<file path="src/rtl/bist_session_if.sv">
// Bundle of host-side and datapath-side signals for one LBIST session controller.
//   master : test host / datapath side (drives start, abort, TPG_END, ORA_RES)
//   slave  : bist_session_ctrl side (drives TPG/ORA enables, status and counters)
// Ports carried:
//   start, abort          host requests
//   TPG_END, ORA_RES      datapath status sampled during RUN
//   TPG_RESET, TPG_EN     TPG control
//   ORA_EN                ORA compare enable
//   busy, done, pass      session status / verdict
//   err_count, pat_count  session counters
interface bist_session_if #(
  parameter int ERR_BITS = 8,
  parameter int PAT_BITS = 16
);
  logic                start;
  logic                abort;
  logic                TPG_END;
  logic                ORA_RES;
  logic                TPG_RESET;
  logic                TPG_EN;
  logic                ORA_EN;
  logic                busy;
  logic                done;
  logic                pass;
  logic [ERR_BITS-1:0] err_count;
  logic [PAT_BITS-1:0] pat_count;

  modport master (
    output start, abort, TPG_END, ORA_RES,
    input  TPG_RESET, TPG_EN, ORA_EN, busy, done, pass, err_count, pat_count
  );

  modport slave (
    input  start, abort, TPG_END, ORA_RES,
    output TPG_RESET, TPG_EN, ORA_EN, busy, done, pass, err_count, pat_count
  );
endinterface

</file>
<file path="src/rtl/bist_session_ctrl.sv">
// LBIST session sequencer. Holds the TPG in reset for SETUP_CYCLES, applies patterns
// until TPG_END (or the error limit is crossed when STOP_ON_FAIL=1), counts patterns
// and ORA mismatches with saturating counters, and registers a pass/fail verdict.
// Ports:
//   clk    system clock, rising edge
//   rst_n  asynchronous active-low reset
//   bus    bist_session_if.slave (start/abort/TPG_END/ORA_RES in;
//          TPG_RESET/TPG_EN/ORA_EN/busy/done/pass/err_count/pat_count out)
//
// state | meaning
// IDLE  | waiting for start, TPG held in reset
// SETUP | TPG held in reset for SETUP_CYCLES cycles
// RUN   | one pattern applied and compared per cycle
// DONE  | verdict valid, counters frozen
module bist_session_ctrl #(
  parameter int ERR_BITS     = 8,
  parameter int PAT_BITS     = 16,
  parameter int SETUP_CYCLES = 3,
  parameter int ERR_LIMIT    = 0,
  parameter int STOP_ON_FAIL = 0
) (
  input  logic            clk,
  input  logic            rst_n,
  bist_session_if.slave   bus
);

  localparam logic [1:0] IDLE  = 2'd0;
  localparam logic [1:0] SETUP = 2'd1;
  localparam logic [1:0] RUN   = 2'd2;
  localparam logic [1:0] DONE  = 2'd3;

  localparam int               SC_W       = (SETUP_CYCLES > 1) ? $clog2(SETUP_CYCLES) : 1;
  localparam logic [SC_W-1:0]  SETUP_LAST = SC_W'(SETUP_CYCLES - 1);
  localparam logic [ERR_BITS-1:0] ERR_LIM = ERR_BITS'(ERR_LIMIT);

  logic [1:0]          state;
  logic [SC_W-1:0]     setup_cnt;
  logic [ERR_BITS-1:0] err_cnt;
  logic [PAT_BITS-1:0] pat_cnt;
  logic                pass_q;

  logic [ERR_BITS-1:0] err_nxt;
  logic [PAT_BITS-1:0] pat_nxt;
  logic                stop_hit;

  // Post-update counter values for the current RUN cycle; the verdict and the
  // early-stop decision both look at the count including this cycle's mismatch.
  always_comb begin
    pat_nxt = pat_cnt;
    err_nxt = err_cnt;
    if (pat_cnt != '1) pat_nxt = pat_cnt + PAT_BITS'(1);
    if (bus.ORA_RES && (err_cnt != '1)) err_nxt = err_cnt + ERR_BITS'(1);
    stop_hit = (STOP_ON_FAIL != 0) && (err_nxt > ERR_LIM);
  end

  always_ff @(posedge clk or negedge rst_n) begin
    if (!rst_n) begin
      state     <= IDLE;
      setup_cnt <= '0;
      err_cnt   <= '0;
      pat_cnt   <= '0;
      pass_q    <= 1'b0;
    end else if (bus.abort) begin
      // counters deliberately left as-is so the aborted session can be inspected
      state  <= IDLE;
      pass_q <= 1'b0;
    end else begin
      case (state)
        IDLE, DONE: begin
          if (bus.start) begin
            state     <= SETUP;
            setup_cnt <= '0;
            err_cnt   <= '0;
            pat_cnt   <= '0;
            pass_q    <= 1'b0;
          end
        end
        SETUP: begin
          if (setup_cnt == SETUP_LAST) state <= RUN;
          else setup_cnt <= setup_cnt + SC_W'(1);
        end
        RUN: begin
          pat_cnt <= pat_nxt;
          err_cnt <= err_nxt;
          if (bus.TPG_END || stop_hit) begin
            state  <= DONE;
            pass_q <= (err_nxt <= ERR_LIM);
          end
        end
        default: state <= IDLE;
      endcase
    end
  end

  assign bus.TPG_RESET = (state != RUN);
  assign bus.TPG_EN    = (state == RUN);
  assign bus.ORA_EN    = (state == RUN);
  assign bus.busy      = (state == SETUP) || (state == RUN);
  assign bus.done      = (state == DONE);
  assign bus.pass      = pass_q;
  assign bus.err_count = err_cnt;
  assign bus.pat_count = pat_cnt;

endmodule

</file>
<file path="src/flat_wrapper.sv">
// flat-port wrapper written by rule: the top's interface ports become plain ports
module bist_session_ctrl_flat 
#(
  parameter int ERR_BITS     = 8,
  parameter int PAT_BITS     = 16,
  parameter int SETUP_CYCLES = 3,
  parameter int ERR_LIMIT    = 0,
  parameter int STOP_ON_FAIL = 0
)
  (clk, rst_n, bus_start, bus_abort, bus_TPG_END, bus_ORA_RES, bus_TPG_RESET, bus_TPG_EN, bus_ORA_EN, bus_busy, bus_done, bus_pass, bus_err_count, bus_pat_count);
  bist_session_if #(.ERR_BITS(ERR_BITS), .PAT_BITS(PAT_BITS)) bus_i ();
  input  logic clk;
  input  logic rst_n;
  input wire logic [$bits(bus_i.start)-1:0] bus_start;
  input wire logic [$bits(bus_i.abort)-1:0] bus_abort;
  input wire logic [$bits(bus_i.TPG_END)-1:0] bus_TPG_END;
  input wire logic [$bits(bus_i.ORA_RES)-1:0] bus_ORA_RES;
  output wire logic [$bits(bus_i.TPG_RESET)-1:0] bus_TPG_RESET;
  output wire logic [$bits(bus_i.TPG_EN)-1:0] bus_TPG_EN;
  output wire logic [$bits(bus_i.ORA_EN)-1:0] bus_ORA_EN;
  output wire logic [$bits(bus_i.busy)-1:0] bus_busy;
  output wire logic [$bits(bus_i.done)-1:0] bus_done;
  output wire logic [$bits(bus_i.pass)-1:0] bus_pass;
  output wire logic [$bits(bus_i.err_count)-1:0] bus_err_count;
  output wire logic [$bits(bus_i.pat_count)-1:0] bus_pat_count;
  assign bus_i.start = bus_start;
  assign bus_i.abort = bus_abort;
  assign bus_i.TPG_END = bus_TPG_END;
  assign bus_i.ORA_RES = bus_ORA_RES;
  assign bus_TPG_RESET = bus_i.TPG_RESET;
  assign bus_TPG_EN = bus_i.TPG_EN;
  assign bus_ORA_EN = bus_i.ORA_EN;
  assign bus_busy = bus_i.busy;
  assign bus_done = bus_i.done;
  assign bus_pass = bus_i.pass;
  assign bus_err_count = bus_i.err_count;
  assign bus_pat_count = bus_i.pat_count;
  bist_session_ctrl #(.ERR_BITS(ERR_BITS), .PAT_BITS(PAT_BITS), .SETUP_CYCLES(SETUP_CYCLES), .ERR_LIMIT(ERR_LIMIT), .STOP_ON_FAIL(STOP_ON_FAIL)) u_core (.clk(clk), .rst_n(rst_n), .bus(bus_i));
endmodule
</file>
<file path="config.mk">
export PLATFORM = ihp-sg13g2
export DESIGN_NAME = bist_session_ctrl_flat
export DESIGN_NICKNAME = d
export VERILOG_FILES = /design/src/rtl/bist_session_if.sv /design/src/rtl/bist_session_ctrl.sv /design/src/flat_wrapper.sv
export SDC_FILE = /design/constraint.sdc
export NUM_CORES = 1
export LEC_CHECK = 0
export ABC_AREA = 1
export BUFFER_PORTS_ARGS = -buffer_cell sg13g2_buf_2
export CAP_MARGIN = 10
export CORE_UTILIZATION = 24
export DETAILED_ROUTE_END_ITERATION = 10
export HOLD_SLACK_MARGIN = 0.08
export PLACE_DENSITY = 0.5
export REMOVE_ABC_BUFFERS = 1
export SLEW_MARGIN = 20
export SYNTH_ARGS = -nofsm -noshare
export SYNTH_HDL_FRONTEND = slang
export SYNTH_SLANG_ARGS = --single-unit
</file>
<file path="constraint.sdc">
create_clock -name clk -period 2.1 [get_ports clk]
set_input_delay 0.42 -clock clk [delete_from_list [all_inputs] [get_ports clk]]
set_output_delay 0.42 -clock clk [all_outputs]
set_load 0.01 [all_outputs]
</file>
=== Yosys cells after proc, flatten, opt, wreduce, memory -nomap -nowiden ===
Cells that the tools add are included.

* $add $sub $neg: 3
* Order comparisons: 1
* Eq/ne operators: 13
* Mux-type cells: 18
* Bitwise operators: 1
* Reduce and logical (&&, ||, !) cells: 12

{| class="wikitable"
|+ Operators with widths
! kind !! count
|-
| $mux 16 || 2
|-
| $pmux 16 s2 || 1
|-
| $add 16x1->16 const B || 1
|-
| $mux 8 || 2
|-
| $ne 16x16->1 const B || 1
|-
| $pmux 8 s2 || 1
|-
| $mux 2 || 6
|-
| $reduce_and 3->1 || 3
|-
| $add 8x1->8 const B || 1
|-
| $le 8x1->1 const B || 1
|-
| $ne 8x8->1 const B || 1
|-
| $reduce_and 4->1 || 2
|-
| $eq 2x2->1 const B || 3
|-
| $ne 2x2->1 const B || 3
|-
| $ne 3x3->1 const B || 2
|-
| $pmux 2 s3 || 1
|-
| $pmux 2 s2 || 1
|-
| $reduce_bool 2->1 || 2
|-
| $mux 1 || 3
|-
| $ne 3x2->1 const B || 1
|-
| $reduce_bool 3->1 || 1
|-
| $add 2x1->2 const B || 1
|-
| $eq 2x1->1 const B || 1
|-
| $logic_not 2->1 || 1
|-
| other kinds (6) || 6
|}

* Bits in registers: 29
* Input port bits: 6
* Output and inout bits: 30
* Logic and storage cells: 53

=== Depth between registers and ports, before layout ===
Gate-level depths: netlist (run 1).

* Word-level depth: 7
* Depth in mapped cells: 13
* Depth with buffers taken out: 12

=== Worst setup path before layout (run 1) ===
No wires, ideal clock.

* Kind: reg-to-reg
* Start: register u_core.pat_cnt[0] (netlist: u_core.bus.pat_count[0])
* End: register u_core.pat_cnt[5] (netlist: u_core.bus.pat_count[5])
* Setup time: 0.119 ns
* Arrival time: 1.396 ns
* Required time: 1.981 ns
* Path slack: 0.585 ns
* Stages on the path, launching flop included: 13
* Path buffers: 2
* Period minus slack after synthesis: 1.515 ns
* Cells stage by stage: dfrbpq_1 -> nand2_2 -> nor3_2 -> nand4_1 -> nor3_2 -> nand4_1 -> nor3_2 -> nand3_1 -> buf_4 -> nand2_2 -> buf_8 -> nand2_1 -> nand2_1

* Longest elaborated chain between the ends: 3
* Elaborated cells between the ends (all ways): 6
* Classes of those cells: add/sub (1); eq/ne (2); mux (2); reduce/logical (1)

{| class="wikitable"
|+ RTL lines
! what !! RTL line !! RTL
|-
| start: declaration || bist_session_ctrl.sv:39 || <nowiki>logic [PAT_BITS-1:0] pat_cnt;</nowiki>
|-
| start signal: assignment || bist_session_ctrl.sv:83 || <nowiki>pat_cnt <= pat_nxt;</nowiki>
|-
| $add 16x1->16 or $ne 16x16->1 (tied branches) || bist_session_ctrl.sv:51 || <nowiki>if (pat_cnt != '1) pat_nxt = pat_cnt + PAT_BITS'(1);</nowiki>
|-
| $mux 16 or $ne 2x1->1 (tied branches) || - ||
|-
| $pmux 16 s2 or $reduce_and 4->1 (tied branches) || - ||
|}

Several ways; a longest one is shown, not always the timed one. The select of a mux whose other input is x is not followed.
A chain may end at the register's enable or synchronous reset.

=== Final worst setup path (run 1) ===
* Start: register u_core.pat_cnt[0] (netlist: u_core.bus.pat_count[0])
* End: register u_core.pat_cnt[0] (netlist: u_core.bus.pat_count[0])

The elaborated chain is that of the path after synthesis.

==> results of run 1 <==
==> power by group through the flow <==
stage,registers [mW],clock network [mW],logic (mW)
2_1_floorplan,0.885,0,0.195
3_3_place_gp,0.883,0,0.356
3_5_place_dp,0.885,0,0.359
4_1_cts,0.875,0.314,0.361
5_1_grt,0.882,0.343,0.396
6_report,0.875,0.306,0.350
==> worst max-delay path by stage <==
stage	depth (start not counted)	endpoint	startpoint
after floorplan	11	u_core.bus.pat_count[13]$_DFFE_PN0P_	u_core.state[1]$_DFFE_PN0P_
after global placement	11	u_core.bus.pat_count[0]$_DFFE_PN0P_	u_core.bus.pat_count[0]$_DFFE_PN0P_
after detailed placement	11	u_core.bus.pat_count[0]$_DFFE_PN0P_	u_core.bus.pat_count[0]$_DFFE_PN0P_
after CTS	11	u_core.bus.pat_count[0]$_DFFE_PN0P_	u_core.bus.pat_count[0]$_DFFE_PN0P_
after global routing	12	u_core.bus.pat_count[11]$_DFFE_PN0P_	u_core.bus.pat_count[2]$_DFFE_PN0P_
final	12	u_core.bus.pat_count[0]$_DFFE_PN0P_	u_core.bus.pat_count[0]$_DFFE_PN0P_
==> per-layer routing <==
metal | up-vias | track usage [%]
Metal1 | 854 | -
Metal2 | 706 | 9.710
Metal3 | 14 | 7.061
Metal5 | - | 0
Metal4 | 0 | 0
==> logic make-up (layout without fill, tap and decap cells) <==
logic type	Yosys count	after routing
AND/OR/NAND/NOR	127	127
buffers and inverters	44	98
flip-flops	29	29
AO/OA/AOI/OAI	24	24
XOR/XNOR	2	2
==> layout make-up <==
type,instances,area (sq um)
clock buffer,9,130.6
clock inverter,3,16.33
fill,870,8744
inverter,37,201.4
multi-input combinational,153,1325
sequential,29,1421
timing repair buffer,49,422.8
==> flip-flops by register name, indices dropped and copies added, names as in the netlist <==
signal,flops
u_core.bus.pat_count,16
u_core.setup_cnt,2
u_core.state,2
u_core.bus.pass,1
u_core.bus.err_count,8
==> cells in the final DEF (no fill, tap or decap) <==
| master | netlist | final |
|---|---|---|
| sg13g2_buf_2 | 1 | 37 |
| sg13g2_inv_1 | 37 | 40 |
| sg13g2_nor2b_1 | 1 | 1 |
| sg13g2_nor2_1 | 29 | 29 |
| sg13g2_xnor2_1 | 2 | 2 |
| sg13g2_buf_4 | 1 | 9 |
| sg13g2_and2_1 | 1 | 1 |
| sg13g2_a21o_1 | 2 | 2 |
| sg13g2_nor4_1 | 1 | 1 |
| sg13g2_buf_1 | 4 | 12 |
| sg13g2_a21oi_1 | 6 | 6 |
| sg13g2_nand3_1 | 21 | 21 |
| sg13g2_nand2b_1 | 2 | 2 |
| sg13g2_o21ai_1 | 14 | 14 |
| sg13g2_nand2_1 | 42 | 42 |
| sg13g2_a22oi_1 | 2 | 2 |
| sg13g2_nor3_2 | 3 | 3 |
| sg13g2_nand4_1 | 5 | 5 |
| sg13g2_dfrbpq_1 | 29 | 29 |
| sg13g2_nand3b_1 | 1 | 1 |
| sg13g2_nand2_2 | 4 | 4 |
| sg13g2_nor3_1 | 17 | 17 |
==> worst register-to-register path: stages, from the launching register on <==
cell	delay, ps
sg13g2_dfrbpq_1	220
sg13g2_nand2_2	90
sg13g2_nor3_2	120
sg13g2_nand4_1	120
sg13g2_buf_2	110
sg13g2_nor3_2	100
sg13g2_nand4_1	170
sg13g2_nor3_2	160
sg13g2_nand3_1	240
sg13g2_nand2_2	60
sg13g2_buf_1	180
sg13g2_nand2_1	90
sg13g2_nand2_1	40
==> through the flow <==
stage	hold slack, ps	power, mW
2_1_floorplan	287.2	1.081
3_3_place_gp	291.0	1.239
3_5_place_dp	292.0	1.244
4_1_cts	304.0	1.551
5_1_grt	316.1	1.621
6_report	302.2	1.531
==> run summary, run 1 <==
The largest individual stage delay along the critical path comes from the cell sg13g2_nand3_1. Setup repair after global routing left no endpoint under its margin. Entering global routing, the biggest net connects 9 pins.

The switching share of total power came out at 26.77%. The count of routing violations after the opening detailed-route iteration came out at 82. The buffer count from post-CTS setup fixing came out at 0. The setup slack after placement is 238.3 ps. The critical path in this run is classified as register to register. From bottom edge to top edge, the die measures 147.2 microns. The post-cts gate resize count is 0. The portion of synthesized cell area occupied by the leading cell type is 47.00%. The total of warnings raised by yosys is 1. The cell leakage power is 550.7 nW. The relative slew slack is 88.12%. The total number of tap cells came out at 0. The post-synthesis share of cell area spent on and, or, nand and nor gates is 35.30%. Clock tree synthesis selected as its root buffer the cell sg13g2_buf_4.

After detailed routing, the Metal3 layer carries 2918 microns of wire. The detail-routed via count per cell is 5.621. The count of pins over their slew limit is 0. The total CTS buffers came out at 9. Traced cell by cell, the critical path runs through nand2_2 -> nor3_2 -> nand4_1 -> buf_2 -> nor3_2 -> nand4_1 -> nor3_2 -> nand3_1 -> nand2_2 -> buf_1 -> nand2_1 -> nand2_1. The share of total power in the clock network came out at 20.0%.

The synthesized area divided by synthesized cell count came out at 13.38 sq um. The startpoint identified for the worst register-to-register timing path is u_core.bus.pat_count[0]$_DFFE_PN0P_. The worst hold path stage count is 2. The clock-pin slew of the registers on the worst-case setup and hold paths came out at 40 ps. In this design, the stage delay of the slowest critical-path cell is 240 ps. The share of post-route cells with drive strength above 1 is 18.93%. At the end of the flow the core is filled with cells to 28.68%. The routed design uses 44 microns of Metal4 wire. The initialized floorplan defines 29 standard-cell rows. The synthesized netlist devotes 0.9604% of its cell area to XOR and XNOR gates. CTS saw 29 sinks. STA classifies the critical path startpoint as a register. The final HPWL from detailed placement is 4747 microns. The congestion estimate from routability-driven global placement came to 0.4629.

At the pin with the least slew margin, the transition time is 297.8 ps. Of all cell types, the one taking the most synthesized area is sg13g2_dfrbpq_1. In this run the top signal layer used is Metal4. After clock tree synthesis, the flow added hold-fix buffers numbering 0.

The final routed DRC violation total is 0. The number of nets at the end of the flow is 285. The combined buffer and inverter count along the critical path came out at 2. TritonCTS built the clock tree. The total global-route track usage came out at 4.121%. The internal portion of the total power is 1.120 mW.

After layout, the worst setup slack is 269.1 ps. The synthesized instance count is 226. The summed negative setup slack over all endpoints is 0 ps. The placed instance count is 266. The number of max-fanout violations in the final report came out at 0. The wire length reported by the detailed router came out at 6161 microns. The reg-to-reg setup timing slack is 270 ps. The number of global-route vias before repair is 1607. The setup-violating endpoint count in the final report is 0. The die span in x came out at 147.2 microns. The most used flip-flop cell after synthesis is sg13g2_dfrbpq_1. The number of maximum-capacitance violations came out at 0. With fillers left out, the area of the finished cells amounts to 3516 sq um. The number of antenna violations at the first check in global routing was 0. The post-route antenna net violation count is 0. The data required time at the worst endpoint is 2210 ps. The final cell count without fillers came out at 280. Summing all placed instances gives a cell area of 3353 sq um. The path class of the tightest hold or removal check is register to register. The part of the total power dissipated in sequential elements came out at 57.1%.

The capturing element type of the critical path is a register. The post-route Metal2 wirelength came out at 3197 microns. Grouping stages by cell kind, the critical path spends the most delay in simple AND/OR/NAND/NOR gates. The pre-antenna-repair detailed-routing pass consisted of 4 iterations. Counting along the longest clock path gives a buffer depth of 2.

The H-tree depth came out at 3. The portion of total power attributed to combinational logic is 22.9%. The flow ran to the end, and the final reports show no timing, DRC or antenna violations. The worst hold path terminates at u_core.bus.pass$_DFFE_PN0P_.

Ranked by instance count, the synthesized netlist is headed by sg13g2_nand2_1, sg13g2_inv_1, sg13g2_dfrbpq_1, sg13g2_nor2_1, sg13g2_nand3_1. The proportion of synthesized area in mux cells is 0%. The worst-case vdd ir drop is 4986 uV. The areal power density over the cells is 435.3 nW/um^2.

The count of input and output buffers is 35. The remaining global-route overflow is 0. The post-synthesis sequential element count is 29. The endpoint of the worst register-to-register path is u_core.bus.pat_count[0]$_DFFE_PN0P_.

The number of endpoints with negative hold slack in the final report came out at 0. The main combinational cell family by area after synthesis is simple AND/OR/NAND/NOR gates. The average wire per cell in the routed design is 22.00 microns. The clock arrives with 6.778 ps of skew.

The worst endpoint data arrival time came out at 1940 ps. The count of unique library cells instantiated by Yosys is 23. The wire length of the first global-routing pass is 9727 microns. Among all cell types in the netlist, the one instantiated most often is sg13g2_nand2_1. The mapped netlist covers 3023 sq um. The most numerous cell type found on the critical path is sg13g2_nor3_2.

The number of antenna repair diodes is 0. In the post-synthesis netlist, the biggest area contributors are sg13g2_dfrbpq_1, sg13g2_nand2_1, sg13g2_nor2_1, sg13g2_inv_1, sg13g2_nand3_1. The via total after detailed routing is 1574.

The later-pin clock latency in the skew report came out at 230 ps. The initial standard-cell utilization of the core came out at 24.66%. The maximum operating frequency is 0.5462 GHz. The sequential share of the synthesized area is 47.00%. The hold path startpoint is u_core.bus.pass$_DFFE_PN0P_. The core area came out at 12260 sq um.

Compared with the post-synthesis result, the final layout area differs by 16.33%. The net switching power came out at 0.4098 mW. Counting cells, the worst reg-to-reg path comes to 12. The area fraction in compound gates after synthesis came out at 7.561%. For this design the top-level I/O count stands at 36.

The final critical-path share of the clock period came out at 87.19%. In this run the worst path has a maximum fanout of 8. The full die area came out at 21680 sq um. The post-route minimum period is 1831 ps.
Power figures use the tool's default switching activity.
==> run 2, diff against run 1 <==
--- a/config.mk
+++ b/config.mk
@@ -9,6 +9,7 @@
 export BUFFER_PORTS_ARGS = -buffer_cell sg13g2_buf_2
 export CAP_MARGIN = 10
 export CORE_UTILIZATION = 24
+export CTS_BUF_LIST = sg13g2_buf_8
 export DETAILED_ROUTE_END_ITERATION = 10
 export HOLD_SLACK_MARGIN = 0.08
 export PLACE_DENSITY = 0.5
==> run summary, run 2 (synthesis results as in run 1) <==
Run status: completed (unchanged). The final cell count without fillers came out at 278 (was 280). The number of antenna violations at the first check in global routing came out at 0 (unchanged). The total global-route track usage was 4.181% (was 4.121%). The relative slew slack came to 87.47% (was 88.12%).

The share of post-route cells with drive strength above 1 came out at 18.71% (was 18.93%). The average wire per cell in the routed design is 22.28 microns (was 22.00 microns). The setup-violating endpoint count in the final report is 0 (unchanged). The final HPWL from detailed placement is 4747 microns (unchanged).

The capturing element type of the critical path is a register (unchanged). The summed negative setup slack over all endpoints is 0 ps (unchanged). The pin slew with the least headroom to its limit is 314.2 ps (was 297.8 ps).

The final weighted congestion in routability-driven placement came to 0.4629 (unchanged). The launch instance of the worst register-to-register path was u_core.bus.pat_count[0]$_DFFE_PN0P_ (unchanged). The clock sink count is 29 (unchanged).

The data required time at the worst endpoint is 2150 ps (was 2210 ps). The highest fanout seen on the critical path is 8 (unchanged). The post-route Metal2 wirelength is 3212 microns (was 3197 microns). The final routed DRC violation total is 0 (unchanged). The total number of tap cells came to 0 (unchanged).

The number of antenna repair diodes came out at 0 (unchanged). The initial standard-cell utilization of the core is 24.66% (unchanged). The count of input and output buffers was 35 (unchanged). The maximum number of pins on one net before global-route repair came out at 9 (unchanged). The full die area is 21680 sq um (unchanged). The count of pins over their slew limit is 0 (unchanged). The number of endpoints with negative hold slack in the final report came out at 0 (unchanged).

The worst-case hold path end point is u_core.bus.pass$_DFFE_PN0P_ (unchanged). The core area came out at 12260 sq um (unchanged). The number of max-fanout violations in the final report is 0 (unchanged). The post-route antenna net violation count came to 0 (unchanged). The wire length of the first global-routing pass came to 9784 microns (was 9727 microns). The hold path startpoint is u_core.bus.pass$_DFFE_PN0P_ (unchanged). The height of the die is 147.2 microns (unchanged). Top library cells by usage in the layout, fill and taps aside: sg13g2_nand2_1, sg13g2_inv_1, sg13g2_buf_2, sg13g2_nor2_1, sg13g2_dfrbpq_1 (unchanged). The later-pin clock latency in the skew report came out at 170 ps (was 230 ps). The number of buffers on the longest clock path came out at 2 (unchanged).

The final critical-path share of the clock period is 88.26% (was 87.19%). The final worst slack is 246.6 ps (was 269.1 ps). The count of cells along the worst register-to-register path came out at 11 (was 12). The total iterations of the first detailed-routing run is 4 (unchanged). RSZ-0062 raised after global routing: false (unchanged). The endpoint of the worst register-to-register path is u_core.bus.pat_count[0]$_DFFE_PN0P_ (unchanged). The number of hold-repair buffers added at the cts stage is 0 (unchanged). The buffer count from post-CTS setup fixing is 0 (unchanged). The wire length reported by the detailed router came to 6194 microns (was 6161 microns). The placed instance count came to 266 (unchanged). The cell at the root of the clock tree is sg13g2_buf_8 (was sg13g2_buf_4). The remaining global-route overflow is 0 (unchanged). The area of placed instances came out at 3353 sq um (unchanged). The total power is 1.719 mW (was 1.531 mW). The CTS tree was done (unchanged). The placement row count came out at 29 (unchanged).

The detail-routed via count per cell came out at 5.655 (was 5.621). The number of flip-flops in the largest register came to 16 (unchanged). The number of global-route vias before repair is 1617 (was 1607). The clock-pin slew of the registers on the worst-case setup and hold paths came to 30 ps (was 40 ps). The number of maximum-capacitance violations is 0 (unchanged). The via total after detailed routing came out at 1572 (was 1574). The worst hold path stage count came out at 2 (unchanged).

The number of nets at the end of the flow came out at 283 (was 285). The cell leakage power is 551.3 nW (was 550.7 nW). The die span in x is 147.2 microns (unchanged).

The H-tree depth is 3 (unchanged). The maximum operating frequency came out at 0.5395 GHz (was 0.5462 GHz). The setup slack after placement came to 238.3 ps (unchanged). The kind of start point of the critical path is a register (unchanged). The post-route minimum period was 1853 ps (was 1831 ps). The commonest non-fill, non-tap cell in the layout is sg13g2_nand2_1 (unchanged). The worst setup path category is register to register (unchanged).

The total length of routed Metal4 wires came out at 52 microns (was 44 microns). The count of routing violations after the opening detailed-route iteration came out at 80 (was 82). The worst clock skew came out at 3.553 ps (was 6.778 ps). The reg-to-reg setup timing slack came out at 250 ps (was 270 ps).

The routed wire length on Metal3 came to 2925 microns (was 2918 microns). The post-cts gate resize count is 0 (unchanged). The worst min-delay path class is register to register (unchanged). The worst-case vdd ir drop is 6503 uV (was 4986 uV). The number of top-level pins is 36 (unchanged).

The area growth from synthesis to final layout is 18.49% (was 16.33%). The total CTS buffers is 9 (unchanged). The worst endpoint data arrival time came out at 1910 ps (was 1940 ps).

The cell area after layout is 3582 sq um (was 3516 sq um). The areal power density over the cells came out at 480.0 nW/um^2 (was 435.3 nW/um^2).
run 2: cell types whose count changed in the layout (fill, tap and decap cells not counted):
cell	before	now
sg13g2_buf_4	9	0
sg13g2_buf_8	0	9
sg13g2_buf_1	12	11
sg13g2_buf_2	37	36
run 2: layer usage:
metal	part of all wire, %	up-vias	track usage (%)
Metal5	0.048	-	0
Metal3	47	21	7.158
Metal2	52	699	9.859
Metal1	-	850	-
Metal4	0.84	2	0
run 2: worst max-delay path by stage:
stage	startpoint	endpoint	slack (ps)	cells past startpoint
after detailed placement	u_core.bus.pat_count[0]$_DFFE_PN0P_	u_core.bus.pat_count[0]$_DFFE_PN0P_	240	11
after global placement	u_core.bus.pat_count[0]$_DFFE_PN0P_	u_core.bus.pat_count[0]$_DFFE_PN0P_	330	11
after global routing	u_core.bus.pat_count[2]$_DFFE_PN0P_	u_core.bus.pat_count[11]$_DFFE_PN0P_	2	11
after CTS	u_core.bus.pat_count[0]$_DFFE_PN0P_	u_core.bus.pat_count[0]$_DFFE_PN0P_	230	11
final	u_core.bus.pat_count[0]$_DFFE_PN0P_	u_core.bus.pat_count[0]$_DFFE_PN0P_	250	11
after floorplan	u_core.state[1]$_DFFE_PN0P_	u_core.bus.pat_count[13]$_DFFE_PN0P_	220	11
run 2: area by class of cell:
class                           instances  area, sq um
Clock buffer                            9        212.3
Clock inverter                          3        16.33
Fill cell                             858         8678
Inverter                               37        201.4
Multi-Input combinational cell        153         1325
Sequential cell                        29         1421
Timing Repair Buffer                   47        406.4
run 2: power breakdown:
group / total (mW) / internal (mW) / switching, mW
clock: 0.492 / 0.318 / 0.174
combinational: 0.350 / 0.119 / 0.230
sequential: 0.877 / 0.843 / 0.0342
total: 1.72 / 1.28 / 0.439
run 2: per-stage QoR:
stage          hold WS (ps)  utilization (%)
3_5_place_dp          292.0            27.35
3_3_place_gp          291.0            27.35
4_1_cts               300.6            29.21
2_1_floorplan         287.2                -
5_1_grt               312.4            29.21
6_report              295.1            29.21
run 2: worst max-delay path, cell delays in order, from the launching register on:
cell	delay [ps]
sg13g2_dfrbpq_1	220
sg13g2_nand2_2	90
sg13g2_nor3_2	120
sg13g2_nand4_1	210
sg13g2_nor3_2	140
sg13g2_nand4_1	180
sg13g2_nor3_2	160
sg13g2_nand3_1	240
sg13g2_nand2_2	70
sg13g2_buf_1	180
sg13g2_nand2_1	90
sg13g2_nand2_1	40
==> run 3, diff against run 2 <==
--- a/config.mk
+++ b/config.mk
@@ -8,12 +8,15 @@
 export ABC_AREA = 1
 export BUFFER_PORTS_ARGS = -buffer_cell sg13g2_buf_2
 export CAP_MARGIN = 10
+export CELL_PAD_IN_SITES_DETAIL_PLACEMENT = 1
+export CELL_PAD_IN_SITES_GLOBAL_PLACEMENT = 1
 export CORE_UTILIZATION = 24
 export CTS_BUF_LIST = sg13g2_buf_8
 export DETAILED_ROUTE_END_ITERATION = 10
 export HOLD_SLACK_MARGIN = 0.08
-export PLACE_DENSITY = 0.5
+export PLACE_DENSITY = 0.59
 export REMOVE_ABC_BUFFERS = 1
+export SETUP_SLACK_MARGIN = 0.5
 export SLEW_MARGIN = 20
 export SYNTH_ARGS = -nofsm -noshare
 export SYNTH_HDL_FRONTEND = slang
==> run summary, run 3 (synthesis results as in run 1) <==
The H-tree depth came out at 3 (unchanged). The post-route worst hold slack is 299.2 ps (was 295.1 ps). The worst-case hold path end point is u_core.bus.pass$_DFFE_PN0P_ (unchanged). The CTS tree is done (unchanged). The worst clock skew is 2.004 ps (was 3.553 ps). The capturing element type of the critical path is a register (unchanged). The areal power density over the cells came out at 456.1 nW/um^2 (was 480.0 nW/um^2). The endpoint of the worst register-to-register path is u_core.bus.pat_count[12]$_DFFE_PN0P_ (was u_core.bus.pat_count[0]$_DFFE_PN0P_). The count of input and output buffers was 35 (unchanged). The remaining global-route overflow came out at 0 (unchanged).

The final cell count without fillers came out at 305 (was 278). The relative slew slack is 88.15% (was 87.47%). The data required time at the worst endpoint is 2160 ps (was 2150 ps).

The number of top-level pins is 36 (unchanged). The clock sink count came out at 29 (unchanged). The die span in x came out at 147.2 microns (unchanged).

The launch instance of the worst register-to-register path is u_core.bus.pat_count[2]$_DFFE_PN0P_ (was u_core.bus.pat_count[0]$_DFFE_PN0P_). The total power came out at 1.779 mW (was 1.719 mW). The initial standard-cell utilization of the core came out at 24.66% (unchanged).

The maximum number of pins on one net before global-route repair came out at 9 (unchanged). The post-route minimum period is 1631 ps (was 1853 ps). The area of the multi-input gates came out at 1364 sq um (was 1325 sq um).

The wire length of the first global-routing pass came to 11560 microns (was 9784 microns). The count of pins over their slew limit came out at 0 (unchanged). The number of maximum-capacitance violations came out at 0 (unchanged).

The final routed DRC violation total is 0 (unchanged). The cell leakage power is 509.3 nW (was 551.3 nW). RSZ-0062 raised after global routing: true (was false).

The placed instance count came to 268 (was 266). The placement row count was 29 (unchanged). The post-route antenna net violation count came to 0 (unchanged).

The area growth from synthesis to final layout came out at 29.05% (was 18.49%). The count of cells along the worst register-to-register path was 16 (was 11). The maximum operating frequency is 0.6131 GHz (was 0.5395 GHz). The average wire per cell in the routed design is 23.27 microns (was 22.28 microns). The wire length reported by the detailed router is 7098 microns (was 6194 microns). The total global-route track usage came out at 4.801% (was 4.181%). The final critical-path share of the clock period was 77.67% (was 88.26%).

The final HPWL from detailed placement is 5207 microns (was 4747 microns). The worst hold path stage count came out at 2 (unchanged). The sequential standard cell area came out at 1428 sq um (was 1421 sq um). The setup-violating endpoint count in the final report came out at 0 (unchanged).

The number of endpoints with negative hold slack in the final report is 0 (unchanged). The worst min-delay path class was register to register (unchanged). The pin slew with the least headroom to its limit came out at 297.2 ps (was 314.2 ps). The total number of tap cells came out at 0 (unchanged). The total iterations of the first detailed-routing run is 4 (unchanged).

The kind of start point of the critical path is a register (unchanged). The routed wire length on Metal3 is 3365 microns (was 2925 microns). The number of buffers on the longest clock path is 2 (unchanged). Run status: completed (unchanged). The highest fanout seen on the critical path is 4 (was 8). The summed negative setup slack over all endpoints was 0 ps (unchanged).

The cell at the root of the clock tree is sg13g2_buf_8 (unchanged). The number of hold-repair buffers added at the cts stage was 0 (unchanged). The full die area came out at 21680 sq um (unchanged).

The worst-case vdd ir drop was 2955 uV (was 6503 uV). The worst endpoint data arrival time is 1690 ps (was 1910 ps). The number of antenna repair diodes came to 0 (unchanged). The number of global-route vias before repair came to 1818 (was 1617). The cell area after layout was 3901 sq um (was 3582 sq um). The hold path startpoint is u_core.bus.pass$_DFFE_PN0P_ (unchanged). The final weighted congestion in routability-driven placement is 0.4603 (was 0.4629). Top library cells by usage in the layout, fill and taps aside: sg13g2_inv_1, sg13g2_nand2_1, sg13g2_buf_2, sg13g2_buf_1 (was sg13g2_nand2_1, sg13g2_inv_1, sg13g2_buf_2, sg13g2_nor2_1, sg13g2_dfrbpq_1). The worst setup path category is register to register (unchanged). The detail-routed via count per cell was 5.557 (was 5.655). The total CTS buffers is 9 (unchanged). The reg-to-reg setup timing slack came to 470 ps (was 250 ps). The clock-pin slew of the registers on the worst-case setup and hold paths came out at 30 ps (about the same). The fill cell instance count of the final layout is 932 (was 858).

The number of flip-flops in the largest register is 16 (unchanged). The share of post-route cells with drive strength above 1 is 23.93% (was 18.71%). The top layer reached by signal wires is Metal4 (was Metal5).

The number of nets at the end of the flow came out at 310 (was 283). The post-route Metal2 wirelength came to 3644 microns (was 3212 microns). The number of antenna violations at the first check in global routing was 0 (unchanged).

The core area came to 12260 sq um (unchanged). The later-pin clock latency in the skew report came out at 170 ps (about the same). The total length of routed Metal4 wires came out at 88 microns (was 52 microns). The area of placed instances was 3366 sq um (was 3353 sq um).

The number of max-fanout violations in the final report came out at 0 (unchanged). The count of routing violations after the opening detailed-route iteration is 69 (was 80). The via total after detailed routing came out at 1695 (was 1572). The height of the die came out at 147.2 microns (unchanged).
-- run 3: changes by cell type in the layout (fill, tap and decap cells not counted), sizes merged --
cell / previous run / this run
buf: 56 / 83
-- run 3: repair_timing --
| item | in CTS | in global routing |
|---|---|---|
| endpoints found under the setup margin | 15 | 19 |
| pin swaps | 10 | 17 |
| setup buffers | 16 | 9 |
| gates resized for setup | 14 | 15 |
-- run 3: final cells by class --
class | count | share of cell area (%)
Sequential cell | 29 | 36.60
Multi-Input combinational cell | 153 | 34.98
Timing Repair Buffer | 74 | 17.26
Clock buffer | 9 | 5.442
Inverter | 37 | 5.302
Clock inverter | 3 | 0.4186
-- run 3: worst max path at each step --
stage,startpoint,end,slack [ps]
2_1_floorplan,u_core.state[1]$_DFFE_PN0P_,u_core.bus.pat_count[13]$_DFFE_PN0P_,220
3_3_place_gp,u_core.bus.pat_count[0]$_DFFE_PN0P_,u_core.bus.pat_count[6]$_DFFE_PN0P_,360
3_5_place_dp,u_core.bus.pat_count[0]$_DFFE_PN0P_,u_core.bus.pat_count[6]$_DFFE_PN0P_,270
4_1_cts,u_core.bus.pat_count[1]$_DFFE_PN0P_,u_core.bus.pat_count[13]$_DFFE_PN0P_,450
5_1_grt,u_core.bus.pat_count[2]$_DFFE_PN0P_,u_core.bus.pat_count[13]$_DFFE_PN0P_,240
6_report,u_core.bus.pat_count[2]$_DFFE_PN0P_,u_core.bus.pat_count[12]$_DFFE_PN0P_,470
-- run 3: per-layer routing --
layer   up-vias  GRT usage, %
Metal1      911             -
Metal2      772         11.14
Metal3       12         8.262
Metal4        0        0.1278
Metal5        -             0
-- run 3: critical path, cell delays in order, from the launching register on --
cell,delay [ps]
sg13g2_dfrbpq_2,200
sg13g2_inv_4,30
sg13g2_nor3_2,140
sg13g2_nand4_1,160
sg13g2_nor3_2,110
sg13g2_nand4_1,150
sg13g2_buf_1,110
sg13g2_buf_1,70
sg13g2_buf_1,60
sg13g2_buf_1,60
sg13g2_buf_1,60
sg13g2_buf_1,70
sg13g2_nor2_2,70
sg13g2_buf_1,90
sg13g2_nor3_2,30
sg13g2_nand3_1,50
sg13g2_nand2_1,40
-- run 3: report_power, final --
group	switching, mW	internal (mW)
Sequential	0.0300	0.846
Combinational	0.258	0.153
Clock	0.174	0.318
Total	0.462	1.32
-- run 3: through the flow --
step,util (%),setup slack (ps)
6_report,31.82,469.0
5_1_grt,31.82,241.7
4_1_cts,30.61,453.1
3_5_place_dp,27.45,270.0
3_3_place_gp,27.45,361.8
2_1_floorplan,-,219.5
